==> config.mk <==
export PLATFORM = ihp-sg13g2
export DESIGN_NAME = pong_match_ctrl
export DESIGN_NICKNAME = d
export VERILOG_FILES = /design/src/rtl/pong_match_ctrl.sv
export SDC_FILE = /design/constraint.sdc
export NUM_CORES = 1
export LEC_CHECK = 0
export ABC_CLOCK_PERIOD_IN_PS = 1190
export BUFFER_PORTS_ARGS = -buffer_cell sg13g2_buf_2
export CAP_MARGIN = 20
export CELL_PAD_IN_SITES_DETAIL_PLACEMENT = 2
export CELL_PAD_IN_SITES_GLOBAL_PLACEMENT = 2
export CORE_ASPECT_RATIO = 0.6
export CORE_MARGIN = 35
export CORE_UTILIZATION = 33
export DETAILED_ROUTE_END_ITERATION = 7
export HOLD_SLACK_MARGIN = 0.05
export PLACE_DENSITY_LB_ADDON = 0.15
export RECOVER_POWER = 100
export SLEW_MARGIN = 10
export SYNTH_ARGS = -nofsm -noshare
export SYNTH_HDL_FRONTEND = slang
export SYNTH_SLANG_ARGS = --single-unit
==> constraint.sdc <==
create_clock -name clk_i -period 1.19 [get_ports clk_i]
set_clock_uncertainty 0.05 [all_clocks]
set_input_delay 0.1785 -clock clk_i [delete_from_list [all_inputs] [get_ports clk_i]]
set_output_delay 0.1785 -clock clk_i [all_outputs]
set_load 0.005 [all_outputs]
==> src/rtl/pong_match_ctrl.sv <==
`default_nettype none
// ----------------------------------------------------------------------------
// pong_match_ctrl : serve/rally/point/over sequencer with scores, winner, pause
// Revision 1.0
// ----------------------------------------------------------------------------
module pong_match_ctrl #(
  parameter int X_POS_W      = 10,
  parameter int SCREEN_H_RES = 640,
  parameter int LEFT_MISS    = 1,
  parameter int WIN_SCORE    = 7,
  parameter int SERVE_FRAMES = 60,
  parameter int OVER_FRAMES  = 180
) (
  input  logic               clk_i,
  input  logic               rst_ni,
  input  logic               new_frame_i,
  input  logic               start_i,
  input  logic               pause_i,
  input  logic [X_POS_W-1:0] ball_x_i,
  output logic               run_o,
  output logic               ball_hold_o,
  output logic               serve_dir_o,
  output logic [3:0]         score_player_o,
  output logic [3:0]         score_enemy_o,
  output logic               point_o,
  output logic               winner_o,
  output logic [2:0]         state_o,
  output logic               paused_o
);

  localparam int CNT_MAX = (SERVE_FRAMES > OVER_FRAMES) ? SERVE_FRAMES : OVER_FRAMES;
  localparam int CNT_W   = (CNT_MAX > 1) ? $clog2(CNT_MAX) : 1;

  localparam logic [CNT_W-1:0]   SERVE_LAST = CNT_W'(SERVE_FRAMES - 1);
  localparam logic [CNT_W-1:0]   OVER_LAST  = CNT_W'(OVER_FRAMES - 1);
  localparam logic [3:0]         WIN_S      = 4'(WIN_SCORE);
  localparam logic [X_POS_W-1:0] RIGHT_X    = X_POS_W'(SCREEN_H_RES);
  localparam logic [X_POS_W-1:0] LEFT_X     = X_POS_W'(LEFT_MISS);

  typedef enum logic [2:0] {
    S_IDLE  = 3'd0,
    S_SERVE = 3'd1,
    S_RALLY = 3'd2,
    S_POINT = 3'd3,
    S_OVER  = 3'd4
  } state_t;

  state_t           state_q, state_d;
  logic [CNT_W-1:0] cnt_q, cnt_d;
  logic [3:0]       score_player_q, score_player_d;
  logic [3:0]       score_enemy_q, score_enemy_d;
  logic             winner_q, winner_d;
  logic             serve_dir_q, serve_dir_d;
  logic             paused_q, paused_d;
  logic             scorer_q, scorer_d;
  logic             run_q, run_d;
  logic             hold_q, hold_d;
  logic             point_q, point_d;
  logic             start_cur_q, start_cur_d;
  logic             start_prev_q, start_prev_d;
  logic             pause_cur_q, pause_cur_d;
  logic             pause_prev_q, pause_prev_d;
  logic [1:0]       arm_q, arm_d;

  logic       start_edge;
  logic       pause_edge;
  logic       frame_tick;
  logic       right_miss;
  logic       left_miss;
  logic [3:0] scored;
  logic [3:0] new_score;

  always_comb begin
    state_d        = state_q;
    cnt_d          = cnt_q;
    score_player_d = score_player_q;
    score_enemy_d  = score_enemy_q;
    winner_d       = winner_q;
    serve_dir_d    = serve_dir_q;
    paused_d       = paused_q;
    scorer_d       = scorer_q;
    start_cur_d    = start_i;
    start_prev_d   = start_cur_q;
    pause_cur_d    = pause_i;
    pause_prev_d   = pause_cur_q;
    arm_d          = {arm_q[0], 1'b1};

    // Edges need two post-reset key samples, so a key held through reset is not a press.
    start_edge = start_cur_q & ~start_prev_q & arm_q[1];
    pause_edge = pause_cur_q & ~pause_prev_q & arm_q[1];
    frame_tick = new_frame_i & ~paused_q;
    right_miss = (ball_x_i >= RIGHT_X);
    left_miss  = (ball_x_i < LEFT_X);
    scored     = scorer_q ? score_enemy_q : score_player_q;
    new_score  = (scored >= WIN_S) ? WIN_S : scored + 4'd1;

    case (state_q)
      S_IDLE: begin
        if (start_edge) begin
          score_player_d = 4'd0;
          score_enemy_d  = 4'd0;
          winner_d       = 1'b0;
          serve_dir_d    = 1'b0;
          cnt_d          = '0;
          state_d        = S_SERVE;
        end
      end
      S_SERVE: begin
        if (pause_edge) paused_d = ~paused_q;
        if (frame_tick) begin
          if (cnt_q == SERVE_LAST) begin
            cnt_d   = '0;
            state_d = S_RALLY;
          end else begin
            cnt_d = cnt_q + CNT_W'(1);
          end
        end
      end
      S_RALLY: begin
        if (frame_tick && (right_miss || left_miss)) begin
          scorer_d = right_miss;
          state_d  = S_POINT;
        end else if (pause_edge) begin
          paused_d = ~paused_q;
        end
      end
      S_POINT: begin
        if (scorer_q) score_enemy_d = new_score;
        else          score_player_d = new_score;
        serve_dir_d = ~scorer_q;
        cnt_d       = '0;
        if (new_score == WIN_S) begin
          winner_d = scorer_q;
          state_d  = S_OVER;
        end else begin
          state_d = S_SERVE;
        end
      end
      S_OVER: begin
        if (new_frame_i) begin
          if (cnt_q == OVER_LAST) begin
            cnt_d   = '0;
            state_d = S_IDLE;
          end else begin
            cnt_d = cnt_q + CNT_W'(1);
          end
        end
      end
      default: begin
        state_d = S_IDLE;
      end
    endcase

    if (state_d != S_SERVE && state_d != S_RALLY) paused_d = 1'b0;

    run_d   = (state_d == S_RALLY) && !paused_d;
    hold_d  = (state_d != S_RALLY);
    point_d = (state_d == S_POINT);
  end

  always_ff @(posedge clk_i) begin
    if (!rst_ni) begin
      state_q        <= S_IDLE;
      cnt_q          <= '0;
      score_player_q <= 4'd0;
      score_enemy_q  <= 4'd0;
      winner_q       <= 1'b0;
      serve_dir_q    <= 1'b0;
      paused_q       <= 1'b0;
      scorer_q       <= 1'b0;
      run_q          <= 1'b0;
      hold_q         <= 1'b0;
      point_q        <= 1'b0;
      start_cur_q    <= 1'b0;
      start_prev_q   <= 1'b0;
      pause_cur_q    <= 1'b0;
      pause_prev_q   <= 1'b0;
      arm_q          <= 2'b00;
    end else begin
      state_q        <= state_d;
      cnt_q          <= cnt_d;
      score_player_q <= score_player_d;
      score_enemy_q  <= score_enemy_d;
      winner_q       <= winner_d;
      serve_dir_q    <= serve_dir_d;
      paused_q       <= paused_d;
      scorer_q       <= scorer_d;
      run_q          <= run_d;
      hold_q         <= hold_d;
      point_q        <= point_d;
      start_cur_q    <= start_cur_d;
      start_prev_q   <= start_prev_d;
      pause_cur_q    <= pause_cur_d;
      pause_prev_q   <= pause_prev_d;
      arm_q          <= arm_d;
    end
  end

  assign run_o          = run_q;
  assign ball_hold_o    = hold_q;
  assign serve_dir_o    = serve_dir_q;
  assign score_player_o = score_player_q;
  assign score_enemy_o  = score_enemy_q;
  assign point_o        = point_q;
  assign winner_o       = winner_q;
  assign state_o        = state_q;
  assign paused_o       = paused_q;

endmodule
`default_nettype wire

Word level (Yosys, flattened, before mapping)
Index checks and enable logic that the tools add are counted.

Eq/ne operators: 17. $lt $le $gt $ge: 3. Bitwise logic cells: 9. Reduce and logical (&&, ||, !) cells: 14. Multiplexer cells: 30. $add $sub $neg: 2.

Operators with widths (count): $mux 8 (5); $pmux 8 s4 (1); $mux 3 (7); $mux 4 (5); $pmux 4 s2 (2); $pmux 3 s5 (1); $eq 3x2->1 const B (4); $ne 2x2->1 const B (6); $ge 10x10->1 const B (1); $lt 10x1->1 const B (1); $reduce_and 3->1 (3); $add 8x1->8 const B (1); $eq 8x6->1 const B (1); $eq 8x8->1 const B (1); $mux 1 (6); $pmux 1 s2 (3); $and 1x1->1 (5); $add 4x1->4 const B (1); $eq 4x3->1 const B (1); $ge 4x3->1 const B (1); $not 1->1 (4); $reduce_and 2->1 (2); $reduce_and 4->1 (1); $reduce_bool 4->1 (1); other kinds (9) (11).

Input port bits: 15. Register bits: 32.

Logic depth before layout (Yosys ltp)
Gate-level depths: netlist of the first run.

Depth after elaboration: 11. Depth in mapped cells: 8.

Worst setup path after synthesis of the first run
Ideal clock, no wire load.

Kind: flip-flop to flip-flop. From: reg state_q[0] (netlist: state_o[0]). To: reg cnt_q[5]. Required time: 1.024 ns. Slack: 0.028 ns. Cell stages (with the launch flop): 9. Buffers on the path: 3. Arrival time: 0.996 ns. Setup time: 0.116 ns. Path through: dfrbpq_1 > buf_8 > or3_1 > or2_1 > buf_4 > and3_1 > buf_4 > nor4_1 > or2_1.

Cells in the longest elaborated chain, start to end: 3. Elaborated cells between the ends (all ways): 10. Those cells by class: eq/ne: 6; mux: 1; reduce/logical: 3.

RTL lines: start: declaration (line 48) `state_t state_q, state_d;`; start signal: assignment (line 180) `state_q <= state_d;`; $eq 3x3->1 (tied with other cells) (line 97) `case (state_q)`; $reduce_bool 4->1 (no source line) or $ne 2x2->1 (tied branches); $reduce_and 4->1 (no source line); end signal: assignment (line 181) `cnt_q <= cnt_d;`; end: declaration (line 49) `logic [CNT_W-1:0] cnt_q, cnt_d;`.

Parallel ways exist; a longest one is shown, timed or not. A chain may end at the register's enable or synchronous reset.

Worst setup path in the final report of the first run
From: reg cnt_q[6]. To: reg run_q (netlist: run_o).

Cells in the longest elaborated chain, start to end: 9. Elaborated cells between the ends (all ways): 14. Those cells by class: eq/ne: 5; mux: 6; reduce/logical: 3.

RTL lines: $eq 8x8->1 or $eq 8x6->1 (tied branches) (line 141, 111); $mux 3 (on tied branches) (line 141, 111); $mux 3 (on tied branches) (line 140, 110); $pmux 3 s5 * (line 97); $ne 3x1->1 or $ne 3x2->1 (tied branches) (line 154) `if (state_d != S_SERVE && state_d != S_RALLY) paused_d = 1'b0;`; $logic_and 1x1->1 (line 154); $mux 1 (line 154); $logic_not 1->1 (line 156) `run_d = (state_d == S_RALLY) && !paused_d;`; $logic_and 1x1->1 * (line 156); end signal: assignment (line 188) `run_q <= run_d;`; end: declaration (line 56) `logic run_q, run_d;`.

Mark *: on every way between the ends. The rest lies on a longest branch, timed or not.

==> flow_metrics.py, run 1 <==
metrics = {
    "logic_synthesis": {
        "synth_commonest_cells": "dfrbpq_1 (30), nor2_1 (19), nand2_1 (16)",
        "ys_seq_area_share_pct": 47.5,
        "synth_xor_xnor_area_share_pct": 1.41,
        "synth_compound_area_share_pct": 10.7,
        "netlist_area_sq_um": 3100,
        "synthFlopType": "dfrbpq_1",
        "synth_top_area_share_pct": 47.5,
        "synth.distinct_cells": 29,
        "synthCells": 200,
        "synthMuxAreaShare_pct": 0,
        "synth_top_area_cell": "dfrbpq_1",
        "synthSimpleGateAreaFrac_pct": 35.1,
        "ys_ff_latch": 30,
        "synth_warnings": 1,
        "synth_comb_area_leader": "simple AND/OR/NAND/NOR gates",
        "synth_most_common_cell": "dfrbpq_1",
        "syn_area_per_cell_sq_um": 15.5,
        "synthTopCellsByArea": "dfrbpq_1 (47%), nor2_1 (4.5%), a21oi_1 (3.8%)",
    },
    "placed_design": {
        "place_ws_ns": -0.0943,
        "hpwl_mm": 6.82,
        "io_buffers": 29,
        "globalplace.congestion": 0.494,
        "place_inst": 291,
    },
    "job": {
        "maxCapViolations": 0,
    },
    "route": {
        "wirelength_mm": 8.36,
        "routed-wl-metal3_mm": 3.82,
        "wl_per_cell_microns": 26.4,
        "drtAntennaViolNets": 0,
        "first_pass_iters": 4,
        "viasPerCell": 5.39,
        "drt_iter0_markers": 60,
        "wl_metal4_microns": 99,
        "vias": 1708,
        "wl_metal2_mm": 4.44,
        "drc": 0,
    },
    "setup_path": {
        "worst_ep_arrival_time_ns": 1.28,
        "critPathCaptureType": "register",
        "crit_start": "cnt_q[6]",
        "regToRegStartpoint": "cnt_q[6]",
        "critPathRequiredTime_ns": 1.25,
        "crit_end": "run_o",
        "rr_worst_depth": 6,
        "rrSetupSlack_ns": -0.03,
        "crit_type": "reg2reg",
        "reg2reg_to": "run_o",
        "cp_max_fo": 3,
        "worst_setup_path_start_kind": "register",
    },
    "sta": {
        "drv_slew": 0,
        "relSlewSlack_pct": 90.5,
        "rsz0062_at_grt": "yes",
        "min_period_ns": 1.22,
        "setup_viol": 2,
        "drv_fanout": 0,
        "finalHoldViolations": 0,
        "period_share_pct": 103,
        "fmax_ghz": 0.817,
        "tightest_slew_ns": 0.239,
        "layout_setup_ws_ns": -0.0335,
    },
    "finish": {
        "final_cells": 317,
        "drive_above_1_share_pct": 16.7,
        "area_growth_syn_to_layout_pct": 33.1,
        "layout.nets": 332,
        "fillCellCount": 630,
        "diodes": 0,
        "fin_util_pct": 46.0,
    },
    "floorplanning": {
        "die_w_microns": 195,
        "taps": 0,
        "dieArea_sq_um": 28300,
        "fp.dieH_microns": 145,
        "core_area_sq_um": 8960,
        "pin_count": 32,
        "start_util_pct": 34.5,
        "rows": 19,
    },
    "power": {
        "power_density_nw_per_um2": 489,
        "total_power_w": 0.00202,
        "vdd_drop_max_uv": 7160,
        "total_leakage_power_nw": 306,
    },
    "global_routing": {
        "grtUsageTotal_pct": 3.95,
        "grt_overflow": 0,
        "grt_max_degree": 9,
        "grt_pass1_vias": 1890,
        "antenna_found_initial": 0,
        "grt_pass1_wl_mm": 12.7,
    },
    "clock_network": {
        "clk_latency_ns": 0.23,
        "cts_buffer_depth": 2,
        "cts_max_level": 3,
        "cts-root-buf": "buf_4",
        "cts_buffers": 9,
        "clock_sinks": 30,
        "cts_tree": "built",
        "cts.clk_slew.worst_paths_ns": 0.04,
    },
    "run_status": {
        "run_status": "finished, violations left",
        "violations": "negative setup slack",
    },
    "worst_hold_path": {
        "hold_depth": 2,
        "hold_class": "in2reg",
    },
}
[logic make-up after synthesis]
logic type      Yosys count
compound gates           34
buf+inv                  16
simple gates            115
xor+xnor                  3
flops                    30
other cells               2
[sequential cells by signal, indices dropped and copies added, names as in the netlist]
signal          cells
pause_cur_q         1
paused_o            1
cnt_q               8
start_cur_q         1
pause_prev_q        1
score_player_o      3
point_o             1
arm_q               2
state_o             3
winner_o            1
score_enemy_o       3
ball_hold_o         1
start_prev_q        1
run_o               1
serve_dir_o         1
scorer_q            1
[layout make-up]
class / count / area [sq um] / area share (%)
flip-flops and latches: 30 / 1480 / 36.0
multi-input cells: 152 / 1510 / 36.7
tie cells: 32 / 232 / 5.64
repair buffers: 86 / 719 / 17.4
clock buffers: 9 / 131 / 3.17
clock inverters: 2 / 10.9 / 0.264
inverters: 6 / 32.7 / 0.793
[what timing repair did]
action / CTS / global route
hold endpoints to repair: 1 / 1
gates cloned: 0 / 0
hold buffers: 1 / 1
pin swaps: 6 / 14
endpoints found under the setup margin: 9 / 20
resized for setup: 6 / 18
setup buffers: 7 / 7
[metrics by stage]
step | hold slack, ns | setup TNS (ns) | area [sq um]
final | 0.102 | -0.0502 | 4120
after global routing | 0.0977 | -0.769 | 4120
after CTS | 0.0541 | -0.00958 | 4010
after detailed placement | 0.205 | -0.420 | 3780
after global placement | 0.201 | -0.0276 | 3780
after floorplan | 0.161 | 0 | 3310
[power by group]
group           total, W  switching (W)  internal [W]
Clock           0.000537       0.000255      0.000281
Combinational  0.0000988      0.0000589     0.0000400
Sequential       0.00138     0.00000464       0.00138
Total            0.00202       0.000319       0.00170
[per-layer routing]
layer	vias to the layer above	global-route usage [%]	share of wire [%]
Metal1	925	-	-
Metal2	769	9.37	53
Metal3	14	6.71	46
Metal4	0	0	1.2
Metal5	-	0	0
[critical path, cell delays in order (launching register included)]
cell      delay [ns]
dfrbpq_2        0.19
nand3b_1        0.11
buf_1           0.09
nor4_2          0.14
nand3_1         0.15
o21ai_1         0.19
and4_1          0.20
[layout by cell type (no fill, tap or decap), drive strengths merged, types with 9 or more instances in the layout]
cell	n
nand2	16
nand2b	11
nor2	19
buf	93
nand3b	9
dfrbpq	30
nand3	13
a21oi	13
o21ai	13
and2	11
tiehi	30
[worst min-delay path by stage]
| stage | start | endpoint |
|---|---|---|
| 3_3_place_gp | arm_q[0] | arm_q[1] |
| 5_1_grt | rst_ni | start_cur_q |
| 4_1_cts | start_i | start_cur_q |
| 2_1_floorplan | rst_ni | arm_q[0] |
| 3_5_place_dp | arm_q[0] | arm_q[1] |
| 6_report | rst_ni | start_cur_q |
Note: power is estimated with default switching activity, not from simulation.
==> inputs of run 2 (changes only) <==
==> constraint.sdc (replaced) <==
create_clock -name clk_i -period 1.19 [get_ports clk_i]
set_clock_uncertainty 0.05 [all_clocks]
set_input_delay 0.1785 -clock clk_i [delete_from_list [all_inputs] [get_ports clk_i]]
set_output_delay 0.1785 -clock clk_i [all_outputs]
set_load 0.05 [all_outputs]
==> flow_metrics.py, run 2 (same netlist as run 1, synthesis figures left out) <==
metrics = {
    "run_status": {
        "run_status": "completed",
    },
    "route": {
        "wl_per_cell_microns": 26.5,
        "drtAntennaViolNets": 0,
        "drt_iter0_markers": 55,
        "drc": 0,
        "vias": 1692,
        "first_pass_iters": 4,
        "wirelength_mm": 8.25,
        "viasPerCell": 5.44,
    },
    "setup_path": {
        "slowest_delay_ns": 0.19,
        "critPathRequiredTime_ns": 1.25,
        "critPathCaptureType": "register",
        "cp_max_fo": 4,
        "slowest_stage": "dfrbpq_1",
        "crit_family": "simple AND/OR/NAND/NOR gates",
        "rr_worst_depth": 7,
        "worst_ep_arrival_time_ns": 1.23,
        "worst_setup_path_start_kind": "register",
        "crit_type": "reg2reg",
        "crit_buf_inv": 2,
        "crit_chain": "nand3b_1, buf_4, nor4_2, nand3_1, o21ai_1, buf_1, and2_1",
        "crit_cells": 7,
    },
    "sta": {
        "tightest_slew_ns": 0.239,
        "min_period_ns": 1.17,
        "drv_fanout": 0,
        "layout_setup_ws_ns": 0.0227,
        "relSlewSlack_pct": 90.5,
        "period_share_pct": 98.1,
        "fmax_ghz": 0.857,
        "drv_slew": 0,
        "finalHoldViolations": 0,
        "rsz0062_at_grt": "yes",
        "setup_viol": 0,
    },
    "power": {
        "total_leakage_power_nw": 309,
        "vdd_drop_max_uv": 9200,
        "power_density_nw_per_um2": 507,
    },
    "worst_hold_path": {
        "hold_class": "in2reg",
        "hold_depth": 2,
    },
    "floorplanning": {
        "rows": 19,
        "pin_count": 32,
        "start_util_pct": 34.5,
        "die_w_microns": 195,
        "fp.dieH_microns": 145,
        "dieArea_sq_um": 28300,
        "taps": 0,
        "core_area_sq_um": 8960,
    },
    "placed_design": {
        "hpwl_mm": 6.46,
        "io_buffers": 29,
        "dpl_cell_area_sq_um": 3750,
        "place_ws_ns": -0.0180,
        "globalplace.congestion": 0.490,
    },
    "clock_network": {
        "cts.clk_slew.worst_paths_ns": 0.04,
        "cts_max_level": 3,
        "cts_buffer_depth": 2,
        "clock_sinks": 30,
        "clk_latency_ns": 0.23,
        "cts_buffers": 9,
        "cts_tree": "built",
        "cts-root-buf": "buf_4",
    },
    "finish": {
        "layout_commonest_cell": "buf_1",
        "final_design_area_no_fill_sq_um": 4100,
        "regArea_sq_um": 1480,
        "fillCellCount": 629,
        "largest_register_ffs": 8,
        "drive_above_1_share_pct": 16.7,
        "largest-register": "cnt_q",
        "diodes": 0,
        "area_growth_syn_to_layout_pct": 32.4,
        "multi_input_area_sq_um": 1550,
        "layout.nets": 323,
        "final_cell_mix": "buf_1 (57), tiehi (30), dfrbpq_1 (24), buf_2 (18), nor2_1 (16)",
    },
    "global_routing": {
        "grtUsageTotal_pct": 3.84,
        "grt_pass1_wl_mm": 12.4,
        "grt_max_degree": 9,
        "antenna_found_initial": 0,
        "grt_overflow": 0,
        "grt_pass1_vias": 1929,
    },
    "job": {
        "maxCapViolations": 0,
    },
}
==> run 2: metrics by stage <==
step                      hold slack (ns)  cells   TNS, ns  power (W)  util (%)
after floorplan                     0.161    230  -0.00948    0.00146         -
after global placement              0.201    282         0    0.00150      41.9
after detailed placement            0.213    282   -0.0180    0.00150      41.9
after CTS                           0.137    299         0    0.00208      44.2
after global routing                0.129    311    -0.225    0.00214      45.7
final                               0.145    311         0    0.00208      45.7
==> run 2: metal layers <==
metal,routed length [microns],GRT usage [%]
Metal5,6,0
Metal3,4000,6.91
Metal4,36,0
Metal2,4200,8.61
==> run 2: worst paths after layout <==
| check | startpoint | end | slack, ns |
|---|---|---|---|
| worst min-delay path | rst_ni | start_prev_q | 0.14 |
| worst min register to register | arm_q[0] | arm_q[1] | 0.22 |
| worst max-delay path | cnt_q[4] | state_o[1] | 0.02 |
| worst max register to register | cnt_q[4] | state_o[1] | 0.02 |
==> run 2: cell type report <==
class / instances / share of cell area [%]
Tie cell: 32 / 5.67
Clock inverter: 2 / 0.266
Sequential cell: 30 / 36.1
Multi-Input combinational cell: 152 / 37.8
Inverter: 6 / 0.797
Clock buffer: 12 / 3.72
Timing Repair Buffer: 77 / 15.6
==> run 2: report_power, final <==
| group | switching (W) | total, W | internal (W) |
|---|---|---|---|
| clock | 0.000272 | 0.000582 | 0.000310 |
| sequential | 0.00000437 | 0.00138 | 0.00138 |
| combinational | 0.0000716 | 0.000114 | 0.0000426 |
==> run 2: timing repair <==
item	CTS	global route
endpoints found under the hold margin	2	0
gates resized for setup	1	14
setup endpoints to repair	3	16
hold buffers	2	0
setup buffers	1	12
pin swaps	0	16
==> inputs of run 3 (changes only) <==
--- a/config.mk
+++ b/config.mk
@@ -5,16 +5,15 @@
 export SDC_FILE = /design/constraint.sdc
 export NUM_CORES = 1
 export LEC_CHECK = 0
+export ABC_AREA = 1
 export ABC_CLOCK_PERIOD_IN_PS = 1190
 export BUFFER_PORTS_ARGS = -buffer_cell sg13g2_buf_2
 export CAP_MARGIN = 20
-export CELL_PAD_IN_SITES_DETAIL_PLACEMENT = 2
-export CELL_PAD_IN_SITES_GLOBAL_PLACEMENT = 2
-export CORE_ASPECT_RATIO = 0.6
 export CORE_MARGIN = 35
-export CORE_UTILIZATION = 33
+export CORE_UTILIZATION = 50
 export DETAILED_ROUTE_END_ITERATION = 7
 export HOLD_SLACK_MARGIN = 0.05
+export MAX_ROUTING_LAYER = Metal4
 export PLACE_DENSITY_LB_ADDON = 0.15
 export RECOVER_POWER = 100
 export SLEW_MARGIN = 10
==> flow_metrics.py, run 3 <==
metrics = {
    "floorplanning": {
        "taps": 0,
        "rows": 19,
        "pin_count": 32,
        "die_w_microns": 147,
        "fp.dieH_microns": 147,
        "core_area_sq_um": 5550,
        "dieArea_sq_um": 21700,
        "start_util_pct": 53.9,
    },
    "clock_network": {
        "cts_tree": "built",
        "cts.clk_slew.worst_paths_ns": 0.04,
        "cts_buffer_depth": 2,
        "cts_buffers": 9,
        "clock_sinks": 30,
        "cts-root-buf": "buf_4",
        "cts_max_level": 3,
        "clk_latency_ns": 0.22,
    },
    "logic_synthesis": {
        "synthSimpleGateAreaFrac_pct": 33.1,
        "synth_top_area_share_pct": 49.1,
        "synth_compound_area_share_pct": 8.07,
        "synth.distinct_cells": 28,
        "synthFlopType": "dfrbpq_1",
        "synthCells": 214,
        "synth_comb_area_leader": "simple AND/OR/NAND/NOR gates",
        "ys_ff_latch": 30,
        "syn_area_per_cell_sq_um": 14.0,
        "synthTopCellsByArea": "dfrbpq_1 (49%), nand2_1 (11%), nor2_1 (8.2%)",
        "synthMuxAreaShare_pct": 0,
        "synth_warnings": 1,
        "ys_seq_area_share_pct": 49.1,
        "synth_xor_xnor_area_share_pct": 1.46,
        "synth_top_area_cell": "dfrbpq_1",
        "synth_most_common_cell": "nand2_1",
        "synth_commonest_cells": "nand2_1 (44), nor2_1 (34), dfrbpq_1 (30)",
        "netlist_area_sq_um": 2990,
    },
    "job": {
        "maxCapViolations": 0,
    },
    "finish": {
        "multi_input_area_sq_um": 1310,
        "largest_register_ffs": 8,
        "largest-register": "cnt_q",
        "final_cell_mix": "nand2_1 (41), nor2_1 (33), tiehi (30), buf_1 (29)",
        "final_cells": 306,
        "area_growth_syn_to_layout_pct": 26.7,
        "layout_commonest_cell": "nand2_1",
        "regArea_sq_um": 1480,
        "diodes": 0,
        "fillCellCount": 292,
        "drive_above_1_share_pct": 20.6,
        "layout.nets": 316,
    },
    "route": {
        "wirelength_mm": 5.96,
        "drtAntennaViolNets": 0,
        "drt_iter0_markers": 86,
        "vias": 1475,
        "wl_per_cell_microns": 19.5,
        "viasPerCell": 4.82,
        "drc": 0,
        "first_pass_iters": 4,
    },
    "worst_hold_path": {
        "holdPathEnd": "start_cur_q",
        "hold_class": "in2reg",
        "hold_depth": 3,
        "min_from": "start_i",
    },
    "sta": {
        "period_share_pct": 95.9,
        "relSlewSlack_pct": 90.7,
        "drv_slew": 0,
        "setup_viol": 0,
        "rsz0062_at_grt": "yes",
        "finalHoldViolations": 0,
        "fmax_ghz": 0.876,
        "tightest_slew_ns": 0.234,
        "drv_fanout": 0,
        "min_period_ns": 1.14,
        "finalSetupTns_ns": 0,
    },
    "setup_path": {
        "worst_setup_path_start_kind": "register",
        "crit_type": "reg2reg",
        "reg2reg_to": "cnt_q[7]",
        "critPathRequiredTime_ns": 1.25,
        "cp_max_fo": 4,
        "critPathCaptureType": "register",
        "regToRegStartpoint": "cnt_q[0]",
        "rrSetupSlack_ns": 0.05,
        "worst_ep_arrival_time_ns": 1.20,
        "rr_worst_depth": 10,
    },
    "global_routing": {
        "grt_pass1_vias": 1448,
        "grt_max_degree": 9,
        "grt_overflow": 0,
        "grtUsageTotal_pct": 5.23,
        "grt_pass1_wl_mm": 8.99,
        "antenna_found_initial": 0,
    },
    "placed_design": {
        "place_inst": 277,
        "hpwl_mm": 4.66,
        "globalplace.congestion": 0.588,
        "io_buffers": 29,
    },
    "power": {
        "power_density_nw_per_um2": 561,
        "vdd_drop_max_uv": 4130,
        "total_leakage_power_nw": 124,
    },
    "run_status": {
        "run_status": "completed",
    },
}
==> run 3: final cells by class <==
cell class                      instances  share of cell area, %
Sequential cell                        30                   39.0
Multi-Input combinational cell        149                   34.5
Timing Repair Buffer                   51                   11.2
Tie cell                               32                   6.13
Clock buffer                           14                   4.40
Inverter                               28                   4.40
Clock inverter                          2                  0.287
==> run 3: logic make-up after synthesis <==
group / after synthesis
and+or+nand+nor: 120
xor gates and xnor gates: 3
DFF: 30
buffers and inverters: 33
other: 2
AOI/OAI and AO/OA: 26
==> run 3: per-layer routing <==
layer	routed length, microns	track usage [%]	vias to the layer above
Metal5	0	-	-
Metal4	117	0	0
Metal2	3340	9.36	613
Metal1	-	-	833
Metal3	2500	6.11	29
==> run 3: timing repair <==
item                       4_1_cts  5_1_grt
hold endpoints to repair         1        0
setup endpoints to repair        0       15
setup buffers                    0       12
hold buffers                     1        0
gates resized for setup          0       14
==> run 3: critical path, cell delays in order, from the launching register on <==
cell	delay, ns
dfrbpq_1	0.21
nand2_2	0.07
inv_1	0.04
nand2_1	0.06
nor2_1	0.08
inv_1	0.09
nor2_1	0.10
nand2_1	0.08
nor2_2	0.10
a21oi_1	0.08
nor2b_1	0.08
==> run 3: worst max path at each step <==
| stage | from | endpoint | depth (start not counted) |
|---|---|---|---|
| finish | cnt_q[0] | cnt_q[7] | 10 |
| floorplan | state_o[2] | cnt_q[7] | 9 |
| global placement | new_frame_i | cnt_q[2] | 8 |
| detailed placement | new_frame_i | cnt_q[2] | 8 |
| global route | cnt_q[0] | cnt_q[6] | 9 |
| CTS | state_o[2] | cnt_q[5] | 10 |
==> run 3: power breakdown <==
group	total, W	internal (W)	switching (W)
Clock	0.000585	0.000328	0.000257
Sequential	0.00139	0.00139	0.00000844
Combinational	0.000146	0.0000522	0.0000939
==> run 3: stage by stage <==
step                hold WS [ns]  utilization [%]  cell area [sq um]  power [W]  setup WS [ns]
finish                    0.0679             68.3               3790    0.00213         0.0485
global route              0.0528             68.3               3790    0.00219        -0.0435
CTS                       0.0566             66.0               3660    0.00213        0.00504
detailed placement         0.196             62.5               3470    0.00154       -0.00232
global placement           0.194             62.5               3470    0.00154        0.00102
floorplan                  0.161                -               3210    0.00150         0.0207
